**config.mk**
```make
export PLATFORM = ihp-sg13g2
export DESIGN_NAME = alu16_seq
export DESIGN_NICKNAME = d
export VERILOG_FILES = /design/src/rtl/alu16_seq.sv
export SDC_FILE = /design/constraint.sdc
export NUM_CORES = 1
export LEC_CHECK = 0
export BUFFER_PORTS_ARGS = -buffer_cell sg13g2_buf_2
export CORE_ASPECT_RATIO = 0.9
export CORE_MARGIN = 20
export CORE_UTILIZATION = 48
export CTS_CLUSTER_SIZE = 5
export DETAILED_ROUTE_END_ITERATION = 12
export GPL_ROUTABILITY_DRIVEN = 0
export PLACE_DENSITY = 0.8
export SLEW_MARGIN = 25
export SYNTH_ARGS = -nofsm -noshare
export SYNTH_HDL_FRONTEND = slang
export SYNTH_SLANG_ARGS = --single-unit
```
**constraint.sdc**
```tcl
create_clock -name i_clk -period 1.1 [get_ports i_clk]
set_clock_uncertainty 0.15 [all_clocks]
set_input_delay 0.11 -clock i_clk [delete_from_list [all_inputs] [get_ports i_clk]]
set_output_delay 0.11 -clock i_clk [all_outputs]
set_load 0.03 [all_outputs]
```
**src/rtl/alu16_seq.sv**
```systemverilog
// alu16_seq: runs 16-bit ADD/INC/DEC/ADD SP,e as low-byte, high-byte and an
// optional carry/borrow fix-up pass through the external 8-bit ALU.
module alu16_seq #(
  parameter int OPCODE_WIDTH = 3,
  parameter int DATA_WIDTH   = 8
) (
  input  logic                    i_clk,
  input  logic                    i_rst_n,
  input  logic                    i_start,
  input  logic [1:0]              i_op,
  input  logic [2*DATA_WIDTH-1:0] i_operand_A,
  input  logic [2*DATA_WIDTH-1:0] i_operand_B,
  input  logic [7:0]              i_flags_in,
  output logic                    o_busy,
  output logic                    o_done,
  output logic [2*DATA_WIDTH-1:0] o_result,
  output logic [7:0]              o_flags,
  output logic [DATA_WIDTH-1:0]   o_alu_A,
  output logic [DATA_WIDTH-1:0]   o_alu_B,
  output logic [OPCODE_WIDTH-1:0] o_alu_control,
  input  logic [DATA_WIDTH-1:0]   i_alu_data,
  input  logic [7:0]              i_alu_flags
);
  localparam int DW = DATA_WIDTH;
  localparam int W  = 2 * DATA_WIDTH;
  localparam logic [OPCODE_WIDTH-1:0] ALU_ADD = OPCODE_WIDTH'(3'b000);
  localparam logic [OPCODE_WIDTH-1:0] ALU_SUB = OPCODE_WIDTH'(3'b010);
  localparam logic [1:0] OP_ADD16 = 2'b00;
  localparam logic [1:0] OP_INC16 = 2'b01;
  localparam logic [1:0] OP_DEC16 = 2'b10;
  localparam logic [1:0] OP_ADDSP = 2'b11;

  typedef enum logic [2:0] {
    S_IDLE = 3'd0,
    S_LO   = 3'd1,
    S_HI   = 3'd2,
    S_FIX  = 3'd3,
    S_DONE = 3'd4
  } state_t;

  state_t            state_q, state_d;
  logic              busy_q, busy_d;
  logic              done_q, done_d;
  logic [W-1:0]      a_q, a_d;
  logic [W-1:0]      b_q, b_d;
  logic [1:0]        op_q, op_d;
  logic [3:0]        fin_q, fin_d;
  logic [DW-1:0]     res_lo_q, res_lo_d;
  logic              c_lo_q, c_lo_d;
  logic              h_lo_q, h_lo_d;
  logic [DW-1:0]     res_hi_q, res_hi_d;
  logic              c1_q, c1_d;
  logic              h1_q, h1_d;
  logic [W-1:0]      result_q, result_d;
  logic [7:0]        flags_q, flags_d;
  logic              accept_s;
  logic              alu_h_s;
  logic              alu_c_s;
  logic [OPCODE_WIDTH-1:0] fam_s;
  logic [DW-1:0]     alu_a_s;
  logic [DW-1:0]     alu_b_s;
  logic [OPCODE_WIDTH-1:0] alu_ctl_s;
  logic              unused_s;

  assign accept_s = i_start && ((state_q == S_IDLE) || (state_q == S_DONE));
  assign alu_h_s  = i_alu_flags[5];
  assign alu_c_s  = i_alu_flags[4];
  assign unused_s = ^{i_alu_flags[7:6], i_alu_flags[3:0], i_flags_in[3:0]};

  // F byte for writeback; h_hi/c_hi are the high-byte half/full carries
  function automatic logic [7:0] flags_f(input logic [1:0] op, input logic [3:0] fin,
                                         input logic h_lo, input logic c_lo,
                                         input logic h_hi, input logic c_hi);
    case (op)
      OP_ADD16: flags_f = {fin[3], 1'b0, h_hi, c_hi, 4'b0000};
      OP_ADDSP: flags_f = {2'b00, h_lo, c_lo, 4'b0000};
      default:  flags_f = {fin, 4'b0000};
    endcase
  endfunction

  // Next-state logic and registered busy/done strobes
  always_comb begin
    state_d = state_q;
    case (state_q)
      S_IDLE: begin
        if (i_start) state_d = S_LO;
        else         state_d = S_IDLE;
      end
      S_LO:  state_d = S_HI;
      S_HI: begin
        if (c_lo_q) state_d = S_FIX;
        else        state_d = S_DONE;
      end
      S_FIX: state_d = S_DONE;
      S_DONE: begin
        if (i_start) state_d = S_LO;
        else         state_d = S_IDLE;
      end
      default: state_d = S_IDLE;
    endcase
    busy_d = (state_d == S_LO) || (state_d == S_HI) || (state_d == S_FIX);
    done_d = (state_d == S_DONE);
  end

  // Operand capture, per-pass byte capture and result/flag assembly
  always_comb begin
    a_d      = a_q;
    b_d      = b_q;
    op_d     = op_q;
    fin_d    = fin_q;
    res_lo_d = res_lo_q;
    c_lo_d   = c_lo_q;
    h_lo_d   = h_lo_q;
    res_hi_d = res_hi_q;
    c1_d     = c1_q;
    h1_d     = h1_q;
    result_d = result_q;
    flags_d  = flags_q;
    if (accept_s) begin
      a_d   = i_operand_A;
      op_d  = i_op;
      fin_d = i_flags_in[7:4];
      case (i_op)
        OP_ADD16: b_d = i_operand_B;
        OP_ADDSP: b_d = {{DW{i_operand_B[DW-1]}}, i_operand_B[DW-1:0]};
        default:  b_d = W'(1'b1);
      endcase
    end else begin
      a_d = a_q;
    end
    case (state_q)
      S_LO: begin
        res_lo_d = i_alu_data;
        c_lo_d   = alu_c_s;
        h_lo_d   = alu_h_s;
      end
      S_HI: begin
        res_hi_d = i_alu_data;
        c1_d     = alu_c_s;
        h1_d     = alu_h_s;
        if (!c_lo_q) begin
          result_d = {i_alu_data, res_lo_q};
          flags_d  = flags_f(op_q, fin_q, h_lo_q, c_lo_q, alu_h_s, alu_c_s);
        end else begin
          result_d = result_q;
        end
      end
      S_FIX: begin
        res_hi_d = i_alu_data;
        result_d = {i_alu_data, res_lo_q};
        flags_d  = flags_f(op_q, fin_q, h_lo_q, c_lo_q, h1_q | alu_h_s, c1_q | alu_c_s);
      end
      default: result_d = result_q;
    endcase
  end

  // ALU operand/opcode drive for the pass in progress; zero outside a pass
  always_comb begin
    if (op_q == OP_DEC16) fam_s = ALU_SUB;
    else                  fam_s = ALU_ADD;
    alu_a_s   = {DW{1'b0}};
    alu_b_s   = {DW{1'b0}};
    alu_ctl_s = ALU_ADD;
    case (state_q)
      S_LO: begin
        alu_a_s   = a_q[DW-1:0];
        alu_b_s   = b_q[DW-1:0];
        alu_ctl_s = fam_s;
      end
      S_HI: begin
        alu_a_s   = a_q[W-1:DW];
        alu_b_s   = b_q[W-1:DW];
        alu_ctl_s = fam_s;
      end
      S_FIX: begin
        alu_a_s   = res_hi_q;
        alu_b_s   = DW'(1'b1);
        alu_ctl_s = fam_s;
      end
      default: alu_ctl_s = ALU_ADD;
    endcase
  end

  // State and datapath registers
  always_ff @(posedge i_clk or negedge i_rst_n) begin
    if (!i_rst_n) begin
      state_q  <= S_IDLE;
      busy_q   <= 1'b0;
      done_q   <= 1'b0;
      a_q      <= {W{1'b0}};
      b_q      <= {W{1'b0}};
      op_q     <= 2'b00;
      fin_q    <= 4'h0;
      res_lo_q <= {DW{1'b0}};
      c_lo_q   <= 1'b0;
      h_lo_q   <= 1'b0;
      res_hi_q <= {DW{1'b0}};
      c1_q     <= 1'b0;
      h1_q     <= 1'b0;
      result_q <= {W{1'b0}};
      flags_q  <= 8'h00;
    end else begin
      state_q  <= state_d;
      busy_q   <= busy_d;
      done_q   <= done_d;
      a_q      <= a_d;
      b_q      <= b_d;
      op_q     <= op_d;
      fin_q    <= fin_d;
      res_lo_q <= res_lo_d;
      c_lo_q   <= c_lo_d;
      h_lo_q   <= h_lo_d;
      res_hi_q <= res_hi_d;
      c1_q     <= c1_d;
      h1_q     <= h1_d;
      result_q <= result_d;
      flags_q  <= flags_d;
    end
  end

  assign o_busy        = busy_q;
  assign o_done        = done_q;
  assign o_result      = result_q;
  assign o_flags       = flags_q;
  assign o_alu_A       = alu_a_s;
  assign o_alu_B       = alu_b_s;
  assign o_alu_control = alu_ctl_s;
endmodule

```
==> results of run 1 <==
## sequential cells by signal, summed over array words and instances, names as in the netlist
register,count
h_lo_q,1
o_result,16
state_q,2
res_hi_q,8
o_done,1
fin_q,4
h1_q,1
a_q,16
c_lo_q,1
op_q,2
b_q,16
o_busy,1
o_flags,4
c1_q,1
res_lo_q,8
## synth_stat cells, types with 2 or more instances
library cell / count / share of area
a221oi_1: 2 / 0.0044
a21o_1: 7 / 0.013
xor2_1: 2 / 0.0044
buf_8: 4 / 0.014
nor2_1: 20 / 0.022
buf_4: 2 / 0.0044
a21oi_1: 10 / 0.014
dfrbpq_1: 82 / 0.61
and2_1: 9 / 0.012
nor2_2: 2 / 0.0033
a22oi_1: 20 / 0.033
buf_1: 11 / 0.012
inv_1: 8 / 0.0066
nor2b_2: 2 / 0.0038
buf_16: 2 / 0.014
mux2_1: 65 / 0.18
buf_2: 5 / 0.0068
o21ai_1: 15 / 0.021
and3_1: 2 / 0.0038
nand2_1: 14 / 0.015
## cell type report
class                           count  share of cell area
Sequential cell                    82               0.423
Timing Repair Buffer              205               0.277
Multi-Input combinational cell    175               0.241
Clock buffer                       17              0.0412
Clock inverter                     14             0.00801
Inverter                            8             0.00477
Tie cell                            6             0.00458
## power breakdown
part / total [mW] / switching [mW] / internal (mW)
Sequential: 6.61 / 0.558 / 6.05
Combinational: 4.76 / 2.14 / 2.62
Clock: 1.93 / 0.793 / 1.13
Total: 13.3 / 3.49 / 9.81
## worst paths after layout
kind	startpoint	to
worst max-delay path	state_q[0]	o_alu_B[2]
worst min-delay path	o_flags[6]	o_flags[6]
worst max register to register	state_q[1]	o_result[11]
worst min register to register	o_flags[6]	o_flags[6]
max in group asynchronous	i_rst_n	a_q[10]
min in group asynchronous	i_rst_n	b_q[15]
## worst max-delay path, stage by stage, from the launching register on
cell and delay (ns):
dfrbpq_2 0.19, buf_8 0.08, nor2_2 0.09, buf_2 0.11, buf_8 0.07, a22oi_1 0.07, nor2_2 0.09, buf_8 0.10
## kinds of logic (layout without fill, tap and decap cells)
kind of cell,count (synthesis),in the layout,synth area share
AOI/OAI and AO/OA,54,54,0.0847
xor gates and xnor gates,2,2,0.00438
buffers and inverters,32,244,0.0578
DFF,82,82,0.606
muxes,65,65,0.178
other,1,6,0.00109
and+or+nand+nor,54,54,0.0682
## per-layer routing
layer | GRT usage | up-vias | wire length (µm)
Metal2 | 0.194 | 1349 | 7900
Metal5 | 0 | - | 0
Metal4 | 0.00214 | 0 | 315
Metal3 | 0.124 | 44 | 6310
Metal1 | - | 1504 | -
## what timing repair did
action                     in CTS  in global routing
setup buffers                   9                 10
hold buffers                   50                  0
setup endpoints to repair      59                 67
hold endpoints to repair       80                  0
resized for setup              40                 17
pin swaps                      18                 14
==> flow_summary.toml, run 1 <==
[timing]
fmax_ghz = 0.717
drv_fanout = 1
worst_slew_pin_slew_ns = 0.242
setup_ws_ns = -0.295
tns_ns = -8.88
rsz0062_at_grt = "yes"
finalCriticalPeriod_ns = 1.39
slew_viol_final = 0
timing.final.crit_share = 1.27
relSlewSlack = 0.903
whs_ns = 0.132
setup_viol = 77
hold_viol = 0

[placement]
dp_slack_ns = -0.0634
hpwl_um = 9830
place_inst = 408
place_area_um2 = 7730
portBuffers = 89

[synth]
ys_seq_area_frac = 0.606
syn_inst = 290
ys_warn_count = 1
avgSynthCellArea_um2 = 22.9
ys_types = 26
synthFlopType = "dfrbpq_1"
ys_ff_latch = 82
syn-cell-area_um2 = 6630

[flow_run]
maxCapViolations = 0

[global_route]
grt_pass1_wl_um = 21600
grtUsageTotal = 0.0782
grt_pass1_vias = 3117
grt_max_degree = 17
grt_antenna_before_repair = 0
grt_overflow = 0

[outcome]
violations = "max-fanout violations, negative setup slack"
outcome = "finished with violations"

[detailed_routing]
wl_per_cell_um = 28.6
drtIter0Drc = 190
post-route-drc-count = 0
vias = 2897
vias_per_cell = 5.71
first_pass_iters = 4
wirelength_um = 14500
antenna_left = 0

[worst_setup_path]
rr_worst_depth = 7
path_class = "reg2out"
arrival_ns = 1.13
r2r_slack_ns = -0.13
critPathRequiredTime_ns = 0.84
worst-path-max-fanout = 5
cp-start-kind = "flip-flop"
end_kind = "output port"

[layout]
mostFrequentLayoutCells = "93 x buf_2, 79 x dfrbpq_1, 65 x mux2_1"
syn_to_final_growth_pct = 43.5
fin_area_um2 = 9510
final_util = 0.728
diodes = 0
regArea_um2 = 4020
layout_commonest_cell = "buf_2"
multi_input_area_um2 = 2300
finalNonFillerCells = 507
nets = 556
drive_gt1_frac = 0.335
fill_cells = 490

[clock_network]
root_buffer = "buf_4"
worstSkewPairLatency_ns = 0.33
cts_buffer_depth = 2
htreeDepth = 4
clk_pin_slew_ns = 0.03
cts_inserted_buffers = 17
tritoncts = "built"
clkSinkCount = 82

[die]
initial_core_util = 0.508
dieArea_um2 = 24800
fp.dieW_um = 164
ios = 106
die_y_um = 151
std_cell_rows = 28
well_tap_count = 0
core_area_um2 = 13100

[power]
p_per_area_nw_per_um2 = 1400
total_power_mw = 13.3
ir_drop_mv = 12.4
p_leak_nw = 328

[worst_hold_path]
min_path_type = "reg2reg"
holdPathStages = 2
(Power assumes the default switching activity.)
==> run 2, diff against run 1 <==
Settings changed: CORE_UTILIZATION 48 to 49, CTS_BUF_LIST set to sg13g2_buf_4 sg13g2_buf_8, PLACE_DENSITY 0.8 to 0.82.
==> run 2 against run 1 <==
Via count up 2.6%. Highest routed layer unchanged. Critical path depth down 1. Utilization about the same. The run still ends with max-fanout violations, negative setup slack unresolved. Largest power group unchanged. Final cell count down 1.6%. Non-clock buffer count down 8. Die area down 1.5%. Routed wire length up 5.1%.
==> flow_summary.toml, run 2 (synthesis gave the netlist of run 1 again) <==
[flow_run]
maxCapViolations = 0

[global_route]
grt_overflow = 0
grt_pass1_vias = 3154
grtUsageTotal = 0.0855
grt_antenna_before_repair = 0
grt_max_degree = 17
grt_pass1_wl_um = 23000

[clock_network]
cts_inserted_buffers = 17
root_buffer = "buf_4"
htreeDepth = 4
worstSkewPairLatency_ns = 0.33
clk_pin_slew_ns = 0.03
cts_buffer_depth = 2
tritoncts = "built"
clkSinkCount = 82

[die]
initial_core_util = 0.512
dieArea_um2 = 24400
fp.dieW_um = 163
die_y_um = 150
std_cell_rows = 28
well_tap_count = 0
core_area_um2 = 13000
ios = 106

[placement]
portBuffers = 89
hpwl_um = 10400

[timing]
rsz0062_at_grt = "yes"
setup_viol = 71
hold_viol = 0
relSlewSlack = 0.879
drv_fanout = 1
setup_ws_ns = -0.330
slew_viol_final = 0
finalCriticalPeriod_ns = 1.43
fmax_ghz = 0.699
worst_slew_pin_slew_ns = 0.304
tns_ns = -7.55
timing.final.crit_share = 1.30

[worst_setup_path]
r2r_slack_ns = -0.13
rr_worst_depth = 6
path_buf_inv = 3
worst-path-max-fanout = 8
crit_chain = "buf_1 -> nor2b_2 -> buf_8 -> a22oi_1 -> nor2_2 -> buf_4"
r2r_end = "b_q[3]"
critPathTopFamily = "buffers and inverters"
path_class = "reg2out"
r2r_start = "state_q[0]"
crit_slowest_cell = "dfrbpq_2"
critPathRequiredTime_ns = 0.84
slowest_delay_ns = 0.22
end_kind = "output port"
arrival_ns = 1.17
cp-start-kind = "flip-flop"

[detailed_routing]
antenna_left = 0
wl_per_cell_um = 30.6
vias = 2972
post-route-drc-count = 0
wirelength_um = 15300
first_pass_iters = 4
vias_per_cell = 5.96
drtIter0Drc = 189

[layout]
final_util = 0.729
nets = 548
syn_to_final_growth_pct = 42.4
mostFrequentLayoutCells = "89 x buf_2, 78 x dfrbpq_1, 65 x mux2_1"
diodes = 0
layout_commonest_cell = "buf_2"
drive_gt1_frac = 0.333
multi_input_area_um2 = 2280
fill_cells = 497
regArea_um2 = 4020

[power]
p_leak_nw = 325
p_per_area_nw_per_um2 = 1420
ir_drop_mv = 12.8

[worst_hold_path]
whs_endpoint = "o_flags[6]"
min_path_type = "reg2reg"
min-delay-start = "o_flags[6]"
holdPathStages = 2

[outcome]
violations = "max-fanout violations, negative setup slack"
outcome = "finished with violations"
## run 2: timing repair
item | CTS | global route
setup buffers | 9 | 4
setup endpoints to repair | 51 | 92
endpoints found under the hold margin | 77 | 0
resized for setup | 41 | 18
hold buffers | 50 | 0
pin swaps | 17 | 9
## run 2: metal layers
metal	global-route usage	wire length (µm)
Metal5	0	0
Metal3	0.130	6620
Metal4	0.000384	329
Metal2	0.223	8320
## run 2: layout make-up
| type | count | area share |
|---|---|---|
| sequential | 82 | 0.426 |
| tie | 6 | 0.00461 |
| clock buffer | 17 | 0.0415 |
| clock inverter | 14 | 0.00807 |
| timing repair buffer | 197 | 0.273 |
| multi-input combinational | 175 | 0.242 |
| inverter | 8 | 0.00519 |
## run 2: worst max path at each step
stage                from    endpoint  slack (ns)  cells past startpoint
5_1_grt        state_q[1]  o_alu_A[3]       -0.39                      5
6_report       state_q[1]  o_alu_B[5]       -0.33                      6
3_5_place_dp   state_q[0]      b_q[5]       -0.11                      5
2_1_floorplan  state_q[1]  o_alu_A[3]       -0.02                      6
4_1_cts        state_q[1]  o_alu_B[5]       -0.32                      6
3_3_place_gp   state_q[0]      b_q[6]       -0.06                      5
## run 2: power breakdown
group          internal [mW]  total [mW]  switching [mW]
Combinational           2.61        4.81            2.20
Sequential              6.06        6.65           0.593
Clock                   1.13        1.95           0.820
Total                   9.80        13.4            3.61
## run 2: worst register-to-register path, stage delays in order, from the launching register on
cell and delay (ns):
dfrbpq_2 0.23, nor2_1 0.13, nand2_1 0.14, buf_4 0.14
buf_2 0.12, and2_1 0.10, a21o_1 0.11
## run 2: metrics by stage
stage | instance area [µm²] | total power, mW | cells | worst slack (ns) | hold slack (ns)
after floorplan | 6710 | 9.32 | 295 | -0.0210 | 0.0556
after global placement | 7700 | 10.4 | 407 | -0.0619 | 0.123
after detailed placement | 7700 | 10.6 | 407 | -0.109 | 0.130
after CTS | 9330 | 13.2 | 497 | -0.321 | 0.139
after global routing | 9440 | 13.9 | 499 | -0.394 | 0.145
final | 9440 | 13.4 | 499 | -0.330 | 0.136
==> run 3, diff against run 2 <==
Settings changed: CORE_UTILIZATION 49 to 45, GPL_TIMING_DRIVEN set to 0, PLACE_DENSITY 0.82 to 0.76.
==> run 3 against run 2 <==
Flip-flop and latch count unchanged. Largest cell class unchanged. Maximum frequency fell by 0.96%. Critical endpoint is now o_alu_B[4]. Utilization decreased by 3.3 points. Final cell count increased by 2.6%. Clock power is essentially flat. Count of clock-buffer cells in the layout unchanged. Critical path depth grew 2. Sequential share of layout area is 1.3 points lower. The flow still finishes with violations (max-fanout violations, negative setup slack).
==> flow_summary.toml, run 3 (synthesis gave the netlist of run 1 again) <==
[placement]
place_inst = 412
dp_slack_ns = -0.505
portBuffers = 89
hpwl_um = 10600

[die]
initial_core_util = 0.474
fp.dieW_um = 168
ios = 106
core_area_um2 = 14000
die_y_um = 155
well_tap_count = 0
dieArea_um2 = 26100
std_cell_rows = 29

[global_route]
grt_max_degree = 17
grt_overflow = 0
grt_pass1_vias = 3090
grt_antenna_before_repair = 0
grt_pass1_wl_um = 22100
grtUsageTotal = 0.0771

[detailed_routing]
first_pass_iters = 4
vias = 2885
wl_per_cell_um = 29.1
antenna_left = 0
post-route-drc-count = 0
wirelength_um = 14900
drtIter0Drc = 104
vias_per_cell = 5.63

[power]
p_per_area_nw_per_um2 = 1410
ir_drop_mv = 17.6
total_power_mw = 13.7
p_leak_nw = 369

[outcome]
violations = "max-fanout violations, negative setup slack"
outcome = "finished with violations"

[layout]
mostFrequentLayoutCells = "93 x buf_2, 81 x dfrbpq_1, 65 x mux2_1"
diodes = 0
nets = 561
layout_commonest_cell = "buf_2"
finalNonFillerCells = 512
syn_to_final_growth_pct = 46.8
drive_gt1_frac = 0.322

[timing]
fmax_ghz = 0.693
slew_viol_final = 0
hold_viol = 0
rsz0062_at_grt = "yes"
drv_fanout = 1
relSlewSlack = 0.864
timing.final.crit_share = 1.31
whs_ns = 0.0885
setup_ws_ns = -0.344
setup_viol = 73
worst_slew_pin_slew_ns = 0.342
finalCriticalPeriod_ns = 1.44

[worst_setup_path]
end_kind = "output port"
cp-start-kind = "flip-flop"
rr_worst_depth = 9
r2r_end = "b_q[14]"
r2r_start = "state_q[1]"
arrival_ns = 1.18
worst-path-max-fanout = 4
critPathRequiredTime_ns = 0.84
r2r_slack_ns = -0.32
path_class = "reg2out"

[clock_network]
tritoncts = "built"
cts_inserted_buffers = 17
htreeDepth = 4
worstSkewPairLatency_ns = 0.34
cts_buffer_depth = 2
root_buffer = "buf_4"
clkSinkCount = 82
clk_pin_slew_ns = 0.04

[flow_run]
maxCapViolations = 0

[worst_hold_path]
min_path_type = "in2async"
[run 3: layout make-up]
type	instances	area (µm²)
multi-input combinational	175	2270
sequential	82	4020
inverter	8	68.9
fill	591	4270
buffer	23	388
tie	6	43.5
clock inverter	14	76.2
clock buffer	17	392
timing repair buffer	187	2470
[run 3: repair_timing]
| action | CTS | global route |
|---|---|---|
| pin swaps | 23 | 20 |
| setup buffers | 18 | 5 |
| setup endpoints to repair | 89 | 83 |
| hold buffers | 49 | 0 |
| gates resized for setup | 74 | 16 |
| endpoints found under the hold margin | 69 | 0 |
[run 3: how the worst max path moves through the flow]
| stage | end | slack [ns] | startpoint | depth (start not counted) |
|---|---|---|---|---|
| global route | o_alu_B[4] | -0.40 | state_q[1] | 8 |
| floorplan | o_alu_A[3] | -0.02 | state_q[1] | 6 |
| finish | o_alu_B[4] | -0.34 | state_q[1] | 8 |
| global placement | o_result[2] | -0.41 | i_rst_n | 1 |
| detailed placement | o_result[4] | -0.51 | state_q[1] | 9 |
| CTS | o_alu_B[5] | -0.34 | state_q[1] | 8 |
[run 3: stage by stage]
step	util	setup TNS, ns	instance area [µm²]
floorplan	-	-0.114	6710
global placement	0.537	-35.20	7520
detailed placement	0.551	-25.19	7720
CTS	0.687	-14.96	9620
global route	0.695	-18.53	9730
finish	0.695	-14.87	9730
[run 3: critical path, cell delays in order, from the launching register on]
cell      delay, ns
dfrbpq_1       0.19
buf_8          0.09
inv_8          0.03
nor2_2         0.07
buf_8          0.09
buf_1          0.08
a22oi_1        0.09
nor2_1         0.08
buf_2          0.14
[run 3: metal layers]
metal	GRT usage	up-vias	routed length (µm)
Metal5	0	-	0
Metal4	0.000531	0	235
Metal3	0.119	39	6410
Metal2	0.198	1332	8280
Metal1	-	1514	-
[run 3: power by group]
group | switching (mW) | internal [mW] | total (mW)
Sequential | 0.517 | 6.05 | 6.56
Clock | 0.812 | 1.14 | 1.95
Combinational | 2.26 | 2.95 | 5.21
